$ cat config.mk
export PLATFORM = asap7
export DESIGN_NAME = mbr_ctrl
export DESIGN_NICKNAME = d
export VERILOG_FILES = /design/src/rtl/mbr_ctrl.sv
export SDC_FILE = /design/constraint.sdc
export NUM_CORES = 1
export LEC_CHECK = 0
export BUFFER_PORTS_ARGS = -buffer_cell BUFx3_ASAP7_75t_R
export CORE_MARGIN = 3
export CORE_UTILIZATION = 40
export CORNER = BC
export DETAILED_ROUTE_END_ITERATION = 12
export GPL_ROUTABILITY_DRIVEN = 0
export PLACE_DENSITY = 0.73
export SETUP_SLACK_MARGIN = 10.0
export SLEW_MARGIN = 0
export SYNTH_ARGS = -nofsm -noshare
export SYNTH_HDL_FRONTEND = slang
export SYNTH_SLANG_ARGS = --single-unit
$ cat constraint.sdc
# times in ps, capacitances in fF
create_clock -name clk -period 160 [get_ports clk]
set_input_delay 0 -clock clk [delete_from_list [all_inputs] [get_ports clk]]
set_output_delay 0 -clock clk [all_outputs]
set_load 0.5 [all_outputs]
$ cat src/rtl/mbr_ctrl.sv
// Memory buffer register with a latency-counted RAM read FSM, prioritised
// source loads and a write buffer FIFO feeding the RAM write side.
module mbr_ctrl #(
   parameter int DATA_W   = 16,
   parameter int NUM_SRC  = 4,
   parameter int WB_DEPTH = 4,
   parameter int RAM_LAT  = 2
) (
   input  logic                      clk,
   input  logic                      rst_n,
   input  logic [NUM_SRC-1:0]        src_load,
   input  logic [NUM_SRC*DATA_W-1:0] src_data,
   input  logic                      rd_req,
   input  logic [DATA_W-1:0]         ram_rdata,
   input  logic                      wr_push,
   input  logic                      wb_ready,
   output logic [DATA_W-1:0]         mbr_out,
   output logic [DATA_W-1:0]         wb_data,
   output logic                      wb_valid,
   output logic                      busy,
   output logic                      wb_full,
   output logic                      overflow
);

   localparam int CNT_W = (RAM_LAT > 1) ? $clog2(RAM_LAT) : 1;
   localparam int PTR_W = $clog2(WB_DEPTH);
   localparam logic [CNT_W-1:0] LAT_M1   = CNT_W'(RAM_LAT - 1);
   localparam logic [PTR_W:0]   FULL_CNT = (PTR_W + 1)'(WB_DEPTH);

   typedef enum logic {IDLE, WAIT} state_t;

   state_t            state_q, state_d;
   logic [CNT_W-1:0]  cnt_q, cnt_d;
   logic [DATA_W-1:0] mbr_d;
   logic [DATA_W-1:0] load_val;
   logic              load_any;

   // Later iterations overwrite earlier ones, so the highest asserted source wins.
   always_comb begin
      load_val = '0;
      load_any = 1'b0;
      for (int unsigned i = 0; i < NUM_SRC; i++) begin
         if (src_load[i]) begin
            load_any = 1'b1;
            load_val = src_data[i*DATA_W +: DATA_W];
         end
      end
   end

   always_comb begin
      state_d = state_q;
      cnt_d   = cnt_q;
      mbr_d   = mbr_out;
      case (state_q)
         IDLE: begin
            if (rd_req) begin
               state_d = WAIT;
               cnt_d   = LAT_M1;
            end else if (load_any) begin
               mbr_d = load_val;
            end
         end
         WAIT: begin
            if (cnt_q != '0) begin
               cnt_d = cnt_q - CNT_W'(1);
            end else begin
               mbr_d   = ram_rdata;
               state_d = IDLE;
            end
         end
         default: state_d = IDLE;
      endcase
   end

   always_ff @(posedge clk) begin
      if (!rst_n) begin
         state_q <= IDLE;
         cnt_q   <= '0;
         mbr_out <= '0;
      end else begin
         state_q <= state_d;
         cnt_q   <= cnt_d;
         mbr_out <= mbr_d;
      end
   end

   assign busy = (state_q == WAIT);

   logic [DATA_W-1:0] mem [WB_DEPTH];
   logic [PTR_W-1:0]  wr_ptr, rd_ptr;
   logic [PTR_W:0]    count;
   logic              do_push, do_pop;

   assign wb_valid = (count != '0);
   assign wb_full  = (count == FULL_CNT);
   assign do_pop   = wb_valid & wb_ready;
   // A pop in the same cycle frees the slot, so a full buffer still accepts the push.
   assign do_push  = wr_push & (~wb_full | do_pop);
   assign wb_data  = wb_valid ? mem[rd_ptr] : '0;

   always_ff @(posedge clk) begin
      if (!rst_n) begin
         wr_ptr   <= '0;
         rd_ptr   <= '0;
         count    <= '0;
         overflow <= 1'b0;
      end else begin
         if (do_push) wr_ptr <= wr_ptr + PTR_W'(1);
         if (do_pop)  rd_ptr <= rd_ptr + PTR_W'(1);
         case ({do_push, do_pop})
            2'b10:   count <= count + (PTR_W + 1)'(1);
            2'b01:   count <= count - (PTR_W + 1)'(1);
            default: count <= count;
         endcase
         if (wr_push && wb_full && !do_pop) overflow <= 1'b1;
      end
   end

   always_ff @(posedge clk) begin
      if (rst_n && do_push) mem[wr_ptr] <= mbr_out;
   end

endmodule

$ cat asap7_excerpts/config.mk
# From asap7/config.mk (excerpt)
# A value set with ?= is a default, which the design's own settings replace.
export DONT_USE_CELLS          = *x1p*_ASAP7* *xp*_ASAP7*
export DONT_USE_CELLS          += SDF* ICG*
export PLACE_DENSITY ?= 0.60
export MIN_ROUTING_LAYER       ?= M2
export MIN_CLK_ROUTING_LAYER   ?= M4
export MAX_ROUTING_LAYER       ?= M7
$ cat asap7_excerpts/tech.lef
# From asap7/lef/asap7_tech_1x_201209.lef (excerpt)
LAYER M1
  TYPE ROUTING ;
  DIRECTION VERTICAL ;
  PITCH 0.036 ;
  WIDTH 0.018 ;
END M1
LAYER M2
  TYPE ROUTING ;
  DIRECTION HORIZONTAL ;
  WIDTH 0.018 ;
  PITCH 0.045 0.036 ;
END M2
LAYER M3
  TYPE ROUTING ;
  DIRECTION VERTICAL ;
  PITCH 0.036 ;
  WIDTH 0.018 ;
END M3
LAYER M4
  TYPE ROUTING ;
  DIRECTION HORIZONTAL ;
  PITCH 0.048 ;
  WIDTH 0.024 ;
END M4
LAYER M5
  TYPE ROUTING ;
  DIRECTION VERTICAL ;
  PITCH 0.048 ;
  WIDTH 0.024 ;
END M5
LAYER M6
  TYPE ROUTING ;
  DIRECTION HORIZONTAL ;
  PITCH 0.064 ;
  WIDTH 0.032 ;
END M6
LAYER M7
  TYPE ROUTING ;
  DIRECTION VERTICAL ;
  PITCH 0.064 ;
  WIDTH 0.032 ;
  TYPE ROUTING ;
  DIRECTION VERTICAL ;
END M7
# From asap7/lef/asap7sc7p5t_28_R_1x_220121a.lef (excerpt)
SITE asap7sc7p5t
  CLASS CORE ;
  SIZE 0.054 BY 0.270 ;
END asap7sc7p5t
$ cat asap7_excerpts/setRC.tcl
# From asap7/setRC.tcl (excerpt)
# kohm/um and fF/um, for estimates until the routed wires are extracted.
set_layer_rc -layer M2 -resistance 4.62311E-02 -capacitance 1.84542E-01
set_layer_rc -layer M3 -resistance 3.63251E-02 -capacitance 1.53955E-01
set_layer_rc -layer M4 -resistance 2.03083E-02 -capacitance 1.89434E-01
set_layer_rc -layer M5 -resistance 1.93005E-02 -capacitance 1.71593E-01
set_layer_rc -layer M6 -resistance 1.18619E-02 -capacitance 1.76146E-01
set_layer_rc -layer M7 -resistance 1.25311E-02 -capacitance 1.47030E-01
set_wire_rc -signal -resistance 3.23151E-02 -capacitance 1.73323E-01
set_wire_rc -clock -resistance 5.13971E-02 -capacitance 1.44549E-01
$ cat asap7_excerpts/cells.lib
/* Parts of the Liberty data used for synthesis and timing (excerpt, values as in the source). It
   holds, for a selection of cell families, the type with the most instances after synthesis of run
   1. Some cells of the worst setup path after layout of run 1 are included. Delay tables are given
   for some arcs of that path. Further tables are examples, with their first few index points only.
   Units and nominal conditions, the same in each file, are given once. Everything else is left out.
   */
/* asap7/lib/NLDM/asap7sc7p5t_AO_RVT_FF_nldm_211120.lib.gz */
library (asap7sc7p5t_AO_RVT_FF_nldm_211120) {
  delay_model : table_lookup;
  capacitive_load_unit (1,ff);
  leakage_power_unit : "1pW";
  time_unit : "1ps";
  voltage_unit : "1V";
  nom_temperature : 0;
  nom_voltage : 0.77;
  operating_conditions (PVT_0P77V_0C) {
    process : 1;
    temperature : 0;
    voltage : 0.77;
  }
  cell (AO21x1_ASAP7_75t_R) {
    area : 0.08748;
    leakage_power () {
      value : 82.0151;
    }
    pin (Y) {
      direction : output;
      function : "(A1 * A2) + (B)";
    }
    pin (A1) {
      direction : input;
      capacitance : 0.620008;
      rise_capacitance : 0.620008;
      fall_capacitance : 0.611597;
    }
    pin (A2) {
      direction : input;
      capacitance : 0.634173;
      rise_capacitance : 0.634173;
      fall_capacitance : 0.634001;
    }
    pin (B) {
      direction : input;
      capacitance : 0.634463;
      rise_capacitance : 0.626818;
      fall_capacitance : 0.634463;
    }
  }
}
/* asap7/lib/NLDM/asap7sc7p5t_INVBUF_RVT_FF_nldm_220122.lib.gz */
library (asap7sc7p5t_INVBUF_RVT_FF_nldm_211120) {
  lu_table_template (delay_template_7x7_x1) {
    variable_1 : input_net_transition;
    variable_2 : total_output_net_capacitance;
  }
  cell (BUFx3_ASAP7_75t_R) {
    area : 0.08748;
    pin (Y) {
      direction : output;
      function : "A";
      timing () {
        related_pin : "A";
        timing_sense : positive_unate;
        timing_type : combinational;
        cell_fall (delay_template_7x7_x1) {
          index_1 ("5, 10, 20, 40, 80, 160, 320");
          index_2 ("1.44, 2.88, 5.76, 11.52, 23.04, 46.08, 92.16");
          values ( \
            "12.1753, 13.7857, 16.5021, 21.2998, 30.376, 48.2728, 83.9723", \
            "13.7892, 15.4008, 18.1104, 22.91, 31.9999, 49.9048, 85.5989", \
            "16.8735, 18.4813, 21.196, 26.0084, 35.091, 52.977, 88.6855", \
            "21.4569, 23.1935, 26.0286, 30.9357, 40.0614, 57.9568, 93.6266", \
            "27.9178, 29.7985, 32.795, 37.8172, 47.0131, 64.9496, 100.498", \
            "36.7644, 38.8452, 42.1467, 47.4446, 56.6964, 74.5096, 110.114", \
            "49.6091, 51.953, 55.6697, 61.3955, 71.0156, 88.8578, 124.479" \
          );
        }
      }
    }
    pin (A) {
      direction : input;
      capacitance : 0.693513;
      rise_capacitance : 0.693366;
      fall_capacitance : 0.693513;
    }
  }
  cell (INVx1_ASAP7_75t_R) {
    area : 0.04374;
    leakage_power () {
      value : 32.6162;
    }
    pin (Y) {
      direction : output;
      function : "!A";
    }
    pin (A) {
      direction : input;
      capacitance : 0.683716;
      rise_capacitance : 0.683678;
      fall_capacitance : 0.683716;
    }
  }
}
/* asap7/lib/NLDM/asap7sc7p5t_OA_RVT_FF_nldm_211120.lib.gz */
library (asap7sc7p5t_OA_RVT_FF_nldm_211120) {
  cell (OA21x2_ASAP7_75t_R) {
    area : 0.10206;
    leakage_power () {
      value : 118.393;
    }
    pin (Y) {
      direction : output;
      function : "(A1 * B) + (A2 * B)";
    }
    pin (A1) {
      direction : input;
      capacitance : 0.618357;
      rise_capacitance : 0.61012;
      fall_capacitance : 0.618357;
    }
    pin (A2) {
      direction : input;
      capacitance : 0.64849;
      rise_capacitance : 0.64849;
      fall_capacitance : 0.648421;
    }
    pin (B) {
      direction : input;
      capacitance : 0.636321;
      rise_capacitance : 0.636321;
      fall_capacitance : 0.629252;
    }
  }
}
/* asap7/lib/NLDM/asap7sc7p5t_SIMPLE_RVT_FF_nldm_211120.lib.gz */
library (asap7sc7p5t_SIMPLE_RVT_FF_nldm_250407) {
  lu_table_template (delay_template_7x7) {
    variable_1 : input_net_transition;
    variable_2 : total_output_net_capacitance;
  }
  cell (NAND2x1_ASAP7_75t_R) {
    area : 0.08748;
    cell_leakage_power : 73.0228;
    leakage_power () {
      value : 73.0228;
    }
    pin (Y) {
      direction : output;
      function : "(!A) + (!B)";
      timing () {
        related_pin : "B";
        timing_sense : negative_unate;
        timing_type : combinational;
        cell_fall (delay_template_7x7) {
          index_1 ("5, 10, 20, 40, 80, 160, 320");
          index_2 ("0.72, 1.44, 2.88, 5.76, 11.52, 23.04, 46.08");
          values ( \
            "5.07962, 6.60964, 9.56679, 15.401, 26.994, 50.1675, 96.4414", \
            "6.2146, 8.04685, 11.0664, 16.9149, 28.5445, 51.6913, 98.0291", \
            "7.52647, 9.95867, 13.8238, 19.9753, 31.6101, 54.7895, 101.113", \
            "9.01385, 12.2779, 17.3905, 25.3686, 37.7962, 60.9974, 107.375", \
            "10.4924, 14.7092, 21.5665, 32.2384, 48.427, 73.4517, 119.847", \
            "11.2839, 16.9624, 26.0131, 40.2937, 61.8858, 94.5008, 144.766", \
            "10.0819, 17.6799, 29.8127, 48.5209, 77.6413, 121.129, 186.739" \
          );
        }
      }
    }
    pin (A) {
      direction : input;
      capacitance : 1.07898;
      rise_capacitance : 1.07898;
      fall_capacitance : 1.04531;
    }
    pin (B) {
      direction : input;
      capacitance : 1.08055;
      rise_capacitance : 1.07894;
      fall_capacitance : 1.08055;
    }
  }
}
/* asap7/lib/NLDM/asap7sc7p5t_SEQ_RVT_FF_nldm_220123.lib */
library (asap7sc7p5t_SEQ_RVT_FF_nldm_220123) {
  power_lut_template (passive_power_template_7x1) {
    variable_1 : input_transition_time;
  }
  cell (DFFHQNx1_ASAP7_75t_R) {
    area : 0.2916;
    leakage_power () {
      value : 150.698;
    }
    pin (QN) {
      direction : output;
      function : "IQN";
    }
    pin (CLK) {
      direction : input;
      capacitance : 0.52201;
      rise_capacitance : 0.517449;
      fall_capacitance : 0.52201;
      internal_power () {
        when : "(!D * !QN)";
        fall_power (passive_power_template_7x1) {
          index_1 ("5, 10");
          values ( \
            "0.729938, 0.724046" \
          );
        }
      }
    }
    pin (D) {
      direction : input;
      capacitance : 0.62135;
      rise_capacitance : 0.62135;
      fall_capacitance : 0.619256;
    }
    ff (IQN,IQNN) {
      clocked_on : "CLK";
      next_state : "!D";
    }
  }
}
== Cells and area after synthesis of run 1, for the excerpt's cell types ==
{| class="wikitable"
|+ Cells by type
! cell type !! number !! area (µm²)
|-
| DFFHQNx1 || 92 || 26.827
|-
| OA21x2 || 67 || 6.838
|-
| INVx1 || 61 || 2.668
|-
| NAND2x1 || 51 || 4.461
|-
| AO21x1 || 50 || 4.374
|-
| BUFx3 || 12 || 1.050
|-
| other types (22) || 262 || 28.839
|-
| all cells || 595 || 75.058
|}

== Slew, load and delay along the final worst setup path of run 1 ==
Loads are pin plus wire capacitance. Wire resistance can move a delay away from a plain table lookup.

* Kind: register to output
* Clock arrival at the launching flip-flop: 49.0 ps

{| class="wikitable"
|+ Arcs
! cell type !! pins !! edges !! input wire delay (ps) !! input slew (ps) !! output load (fF) !! arc delay (ps)
|-
| DFFHQNx2 || CLK -> QN || rise -> rise || 0.0 || 21.2 || 7.17 || 55.0
|-
| BUFx12f || A -> Y || rise -> rise || 3.0 || 36.7 || 25.93 || 21.7
|-
| NAND2x1 || B -> Y || rise -> fall || 7.2 || 30.1 || 0.56 || 7.6
|-
| OA211x2 || B -> Y || fall -> fall || 0.0 || 9.9 || 0.85 || 25.9
|-
| OA21x2 || A2 -> Y || fall -> fall || 0.1 || 9.7 || 0.80 || 17.1
|-
| BUFx3 || A -> Y || fall -> fall || 0.1 || 6.4 || 0.96 || 12.1
|}

* Arrival: 198.9 ps
* Data required time: 160.0 ps
* Path slack: -38.9 ps

==> key figures, run 1 <==
Status
  – Status: finished, violations left
  – Violated checks: negative setup slack

Floorplanning
  – Die area: around 390 um^2
  – Core Footprint: 181 um^2
  – DIE HEIGHT: between 15 and 20 um
  – Top Ports: approximately 130
  – Die width: approximately 20 um
  – Initial Util: 41.5%
  – # rows: a little under 50

CTS
  – CTS Buffer Depth: 2
  – Clock sink count: 92
  – CTS clock-pin slew for the worst setup and hold paths: between 20 and 25 ps
  – CTS Root Cell: BUFx4
  – Worst-skew pair later-pin latency: a little under 50 ps
  – TritonCTS clock tree: built
  – CTS buffer count: 9
  – CTS H-tree lvls: 3

Layout
  – Area grow syn2layout: 30.0%
  – Share of layout cells above drive strength 1: around half
  – Nets: 880
  – Non-Filler Instances: ~900
  – Most common cell after layout, fill and taps aside: BUFx3
  – Design Area, Final: 97.6 um^2
  – Commonest cells after routing, fill and taps aside: BUFx3, DFFHQNx1, OA21x2
  – # diodes: 0

Placed design
  – Placed cells: approximately 790
  – Port bufs: between 100 and 150
  – Area after DPL: 87.4 um^2
  – HPWL after DPL: 1620 um

Synthesis
  – Mapped cell area: between 70 and 80 um^2
  – Yosys warns: 1
  – Syn avg cell area: ~0.13 um^2
  – Post-synth top area share: between 30% and 40%
  – Leading area contributor after synthesis: DFFHQNx1
  – FFs w/ async S/R, synth: 0%
  – Net Count, Synth: roughly 680
  – Register area share after synthesis: between 30% and 40%
  – Distinct cells, synth: 28
  – Yosys reg bits: 92
  – Synth Instances: 595
  – Most used DFF post-synth: DFFHQNx1
  – Synth area leaders: DFFHQNx1, OA21x2, OA211x2

Critical path
  – Bufs and invs on worst path: 2
  – Worst-path cell with the longest stage delay: DFFHQNx2
  – Worst EP required: roughly 160 ps
  – Crit path kind: flop to output pin
  – Critical path arrival: about 200 ps
  – FF-to-FF setup slack: -15 ps
  – Crit Path Max Fanout: 28
  – R2R depth: 7
  – Worst R2R Start: count[0]
  – CP Cell Sequence: BUFx12f -> NAND2x1 -> OA211x2 -> OA21x2 -> BUFx3
  – Worst Setup EP: wb_data[7]
  – Crit path launch type: flop
  – Critical path endpoint category: output pin
  – Number of cells on the critical path: 5
  – Slowest stage delay, CP: 55 ps
  – Critical R2R Capture: mem[1][8]
  – Delay-heaviest family, CP: flip-flops

Worst hold path
  – Hold crit path type: input port to flop

Detailed routing
  – M2 wire length: 710 um
  – Final wirelength: between 2000 and 2500 um
  – Via/cell ratio: between 7 and 8
  – Avg WL per Cell: between 2 and 2.5 um
  – DRC: 0
  – 1st-iter DRT viols: 139
  – Post-route ant nets: 0
  – First drt pass iteration count: 4
  – DR vias: between 6000 and 7000
  – DR WL M4: about 440 um
  – M3 WL: between 900 and 1000 um

Timing
  – Min Hold Slack: 0.889 ps
  – Max_slew headroom: between 70% and 80%
  – Final setup violation count: between 70 and 80
  – Final worst slack: -38.9 ps
  – Fin crit period: approximately 200 ps
  – Slew @ Worst Pin: around 83 ps
  – Tcrit/Tclk final: 124%
  – Clk_skew: approximately 3.6 ps
  – Final hold violations: 0
  – Sum of negative setup slack: -1114 ps
  – RSZ-0062 raised after global routing: yes
  – Final Max Tran Viols: 0
  – Fmax: between 5000 and 6000 MHz

Global route
  – Vias in the first global route: between 5000 and 6000
  – GRT Residual Overflow: 0
  – First-pass GRT wire length: 3230 um
  – Largest net degree at the start of global routing: 33
  – Tot GR Track Use: around 6.5%

Pwr
  – VDD IR max: 0.00819 V
  – Lkg Pwr: ~63 nW
  – PD cells: between 30000 and 40000 nW/um^2

Run
  – Number of max-cap violations: 0
[flip-flops by register name, indices dropped and copies added (netlist names), named ones only]
register  flops
count         3
mbr_out      16
wr_ptr        2
mem          64
overflow      1
busy          1
cnt_q         1
rd_ptr        2
[report_power, final]
group,internal [mW],switching (mW),leakage [nW]
sequential,1.25,0.138,14.3
clock,0.246,0.284,1.32
combinational,0.641,0.433,47.2
total,2.13,0.855,62.8
[metal layers]
layer | up-vias | track usage [%] | share of wire, %
M3 | 470 | 11.8 | 44
M1 | 2490 | - | -
M6 | 0 | 0 | 0
M4 | 51 | 5.91 | 20
M5 | 0 | 1.57 | 2.7
M2 | 3350 | 12.8 | 33
M7 | - | 0 | 0
[Yosys cell counts, drive strengths merged, types with 2 or more instances]
cell type	instances
DFFHQN	92
NAND2	57
AND2	5
INV	62
OA211	53
AOI211	16
OR3	20
NOR3	2
AND3	34
OA21	67
AO21	50
AOI21	34
NOR2	3
XNOR2	2
BUF	56
OAI21	18
AO32	17
[area by class of cell]
class	count	area (um^2)
Timing Repair Buffer	237	22.2
Clock buffer	14	1.60
Multi-Input combinational cell	389	41.3
Clock inverter	1	0.0729
Sequential cell	92	26.8
Inverter	62	2.76
Tap cell	98	2.86
Fill cell	813	83.2
[repair_timing]
action	4_1_cts	5_1_grt
hold endpoints to repair	28	6
hold buffers	43	6
setup buffers	20	4
cloned	13	2
resized for setup	44	14
pin swaps	21	13
setup endpoints to repair	100	103
[tightest hold or removal path: stages]
cell and delay [ps]:
BUFx3 10, NAND2x1 7, OAI21x1 7, AO32x1 18, OA211x2 21
[worst min path at each step]
stage / from / cells after the start / end / slack (ps)
2_1_floorplan: rd_req / 1 / cnt_q / 11
3_3_place_gp: rd_req / 2 / cnt_q / 23
3_5_place_dp: rd_req / 2 / cnt_q / 23
4_1_cts: src_data[57] / 4 / mbr_out[9] / 0.04
5_1_grt: src_data[62] / 4 / mbr_out[14] / -0.1
6_report: src_data[0] / 5 / mbr_out[0] / 0.9
[cell families after synthesis]
kind of cell | count (synthesis) | synth area share [%]
AOI/OAI and AO/OA | 256 | 37.8
xor gates and xnor gates | 3 | 0.641
buffers and inverters | 118 | 10.3
DFF | 92 | 35.7
and+or+nand+nor | 126 | 15.5
[metrics by stage]
step / setup slack (ps) / power (mW) / utilization [%]
2_1_floorplan: -12.3 / 2.19 / -
5_1_grt: -44.9 / 3.07 / 54.0
3_3_place_gp: -1.54 / 2.38 / 48.4
3_5_place_dp: -3.74 / 2.40 / 48.4
4_1_cts: -36.8 / 2.97 / 53.4
6_report: -38.9 / 2.99 / 54.0
(Power assumes the default switching activity.)
==> run 2, diff against run 1 <==
- PLACE_DENSITY: 0.73 -> 0.65
==> key figures, run 2 (synthesis results as in run 1) <==
Critical path
  – Worst EP required: 160 ps (about the same)
  – Cell mode on critical path: BUFx6f
  – Slowest stage delay, CP: 44 ps (was 55 ps)
  – R2R depth: 8 (was 7)
  – Crit Path Max Fanout: 9 (was 28)
  – CP Cell Sequence: BUFx6f -> BUFx6f -> NAND2x1 -> OA211x2 -> OA21x2 -> BUFx3 (was BUFx12f -> NAND2x1 -> OA211x2 -> OA21x2 -> BUFx3)
  – Crit path kind: flop to output pin (unchanged)
  – Critical path endpoint category: output pin (unchanged)
  – Worst-path cell with the longest stage delay: DFFHQNx2 (unchanged)
  – Critical path arrival: 198 ps (was 199 ps)
  – Crit path launch type: flop (unchanged)

Detailed routing
  – DR WL M4: 399 um (was 444 um)
  – M2 wire length: 777 um (was 710 um)
  – Avg WL per Cell: 2.39 um (was 2.43 um)
  – 1st-iter DRT viols: 178 (was 139)
  – Post-route ant nets: 0 (unchanged)
  – DRC: 0 (unchanged)
  – First drt pass iteration count: 4 (unchanged)
  – Final wirelength: 2220 um (was 2170 um)
  – DR vias: 6530 (was 6361)
  – M3 WL: 957 um (was 958 um)
  – Via/cell ratio: 7.05 (was 7.12)

Global route
  – First-pass GRT wire length: 3260 um (was 3230 um)
  – Vias in the first global route: 5970 (was 5957)
  – GRT Residual Overflow: 0 (unchanged)
  – Tot GR Track Use: 6.57% (was 6.51%)
  – Largest net degree at the start of global routing: 33 (unchanged)

Layout
  – Largest regs: mem x64, mbr_out x16, count x3 (unchanged)
  – # diodes: 0 (unchanged)
  – Area grow syn2layout: 35.0% (was 30.0%)
  – Most common cell after layout, fill and taps aside: BUFx3 (unchanged)
  – Design Area, Final: 101 um^2 (was 97.6 um^2)
  – Nets: 912 (was 880)
  – Commonest cells after routing, fill and taps aside: BUFx3, DFFHQNx1, BUFx2 (was BUFx3, DFFHQNx1, OA21x2)
  – Max reg flops: 64 (unchanged)
  – Non-Filler Instances: 926 (was 893)
  – Biggest register: mem (unchanged)
  – Share of layout cells above drive strength 1: 52.2% (was 50.1%)

Floorplanning
  – Initial Util: 41.5% (unchanged)
  – Top Ports: 125 (unchanged)
  – Core Footprint: 181 um^2 (unchanged)
  – Die width: 19.7 um (unchanged)
  – DIE HEIGHT: 19.7 um (unchanged)
  – # rows: 49 (unchanged)
  – Die area: 388 um^2 (unchanged)

CTS
  – Clock sink count: 92 (unchanged)
  – Worst-skew pair later-pin latency: 50 ps (was 49 ps)
  – CTS Buffer Depth: 2 (unchanged)
  – TritonCTS clock tree: built (unchanged)
  – CTS Root Cell: BUFx4 (unchanged)
  – CTS clock-pin slew for the worst setup and hold paths: 24 ps (was 21 ps)
  – CTS H-tree lvls: 3 (unchanged)
  – CTS buffer count: 9 (unchanged)

Placed design
  – HPWL after DPL: 1620 um (about the same)
  – Port bufs: 124 (unchanged)
  – Area after DPL: 88.2 um^2 (was 87.4 um^2)
  – Placed cells: 802 (was 794)

Timing
  – RSZ-0062 raised after global routing: yes (unchanged)
  – Fmax: 5060 MHz (was 5030 MHz)
  – Final setup violation count: 82 (was 77)
  – Tcrit/Tclk final: 124% (about the same)
  – Final Max Tran Viols: 0 (unchanged)
  – Final hold violations: 0 (unchanged)
  – Fin crit period: 198 ps (was 199 ps)
  – Clk_skew: 4.36 ps (was 3.58 ps)
  – Max_slew headroom: 73.4% (was 73.9%)
  – Sum of negative setup slack: -1271 ps (was -1114 ps)
  – Final worst slack: -37.7 ps (was -38.9 ps)
  – Slew @ Worst Pin: 85.2 ps (was 83.5 ps)

Pwr
  – Lkg Pwr: 67.3 nW (was 62.8 nW)
  – PD cells: 31000 nW/um^2 (was 30600 nW/um^2)
  – VDD IR max: 0.00925 V (was 0.00819 V)

Worst hold path
  – Hold crit path type: input port to flop (unchanged)
  – Hold Crit Depth: 5 (unchanged)

Status
  – Status: finished, violations left (unchanged)
  – Violated checks: negative setup slack (unchanged)

Run
  – Number of max-cap violations: 0 (unchanged)
## run 2: cell type report
cell class,count,area [um^2]
Multi-Input combinational cell,386,40.9
Clock buffer,13,2.03
Tap cell,98,2.86
Sequential cell,92,26.8
Clock inverter,3,0.554
Fill cell,861,79.4
Inverter,62,2.77
Timing Repair Buffer,272,25.4
## run 2: worst max-delay path: cells and delay by family (launching register included)
| family | cells | cell delay (ps) |
|---|---|---|
| buf+inv | 3 | 48 |
| simple gates | 1 | 6 |
| flops | 1 | 44 |
| compound gates | 2 | 43 |
## run 2: worst paths after layout
path / startpoint / slack [ps] / endpoint
hold / removal: wr_push / 2 / count[1]
setup / recovery: flop / -38 / wb_data[14]
hold reg to reg: overflow / 37 / overflow
setup reg to reg: count[1] / -16 / mem[2][10]
## run 2: report_power, final
part / switching, mW / leakage (nW) / total (mW) / internal (mW)
clock: 0.332 / 2.06 / 0.680 / 0.349
sequential: 0.136 / 14.3 / 1.38 / 1.24
combinational: 0.434 / 51.0 / 1.08 / 0.650
## run 2: routing by layer
layer	share of wire (%)	vias to the layer above	track usage (%)
M7	0	-	0
M1	-	2550	-
M2	35	3426	13.3
M4	18	68	5.19
M3	43	486	11.9
M5	3.7	0	1.86
M6	0	0	0
## run 2: what timing repair did
action | CTS | global route
endpoints found under the hold margin | 40 | 5
hold buffers | 71 | 4
setup buffers | 8 | 12
pin swaps | 4 | 25
setup endpoints to repair | 99 | 103
cloned | 12 | 4
gates resized for setup | 43 | 25
## run 2: stage by stage
step	worst slack (ps)	total power [mW]	utilization [%]	hold slack, ps
2_1_floorplan	-12.3	2.19	-	10.7
3_3_place_gp	1.82	2.39	48.8	22.9
3_5_place_dp	0.880	2.40	48.8	23.3
4_1_cts	-35.3	3.11	54.8	0.275
5_1_grt	-41.9	3.23	56.1	0.102
6_report	-37.7	3.15	56.1	1.54
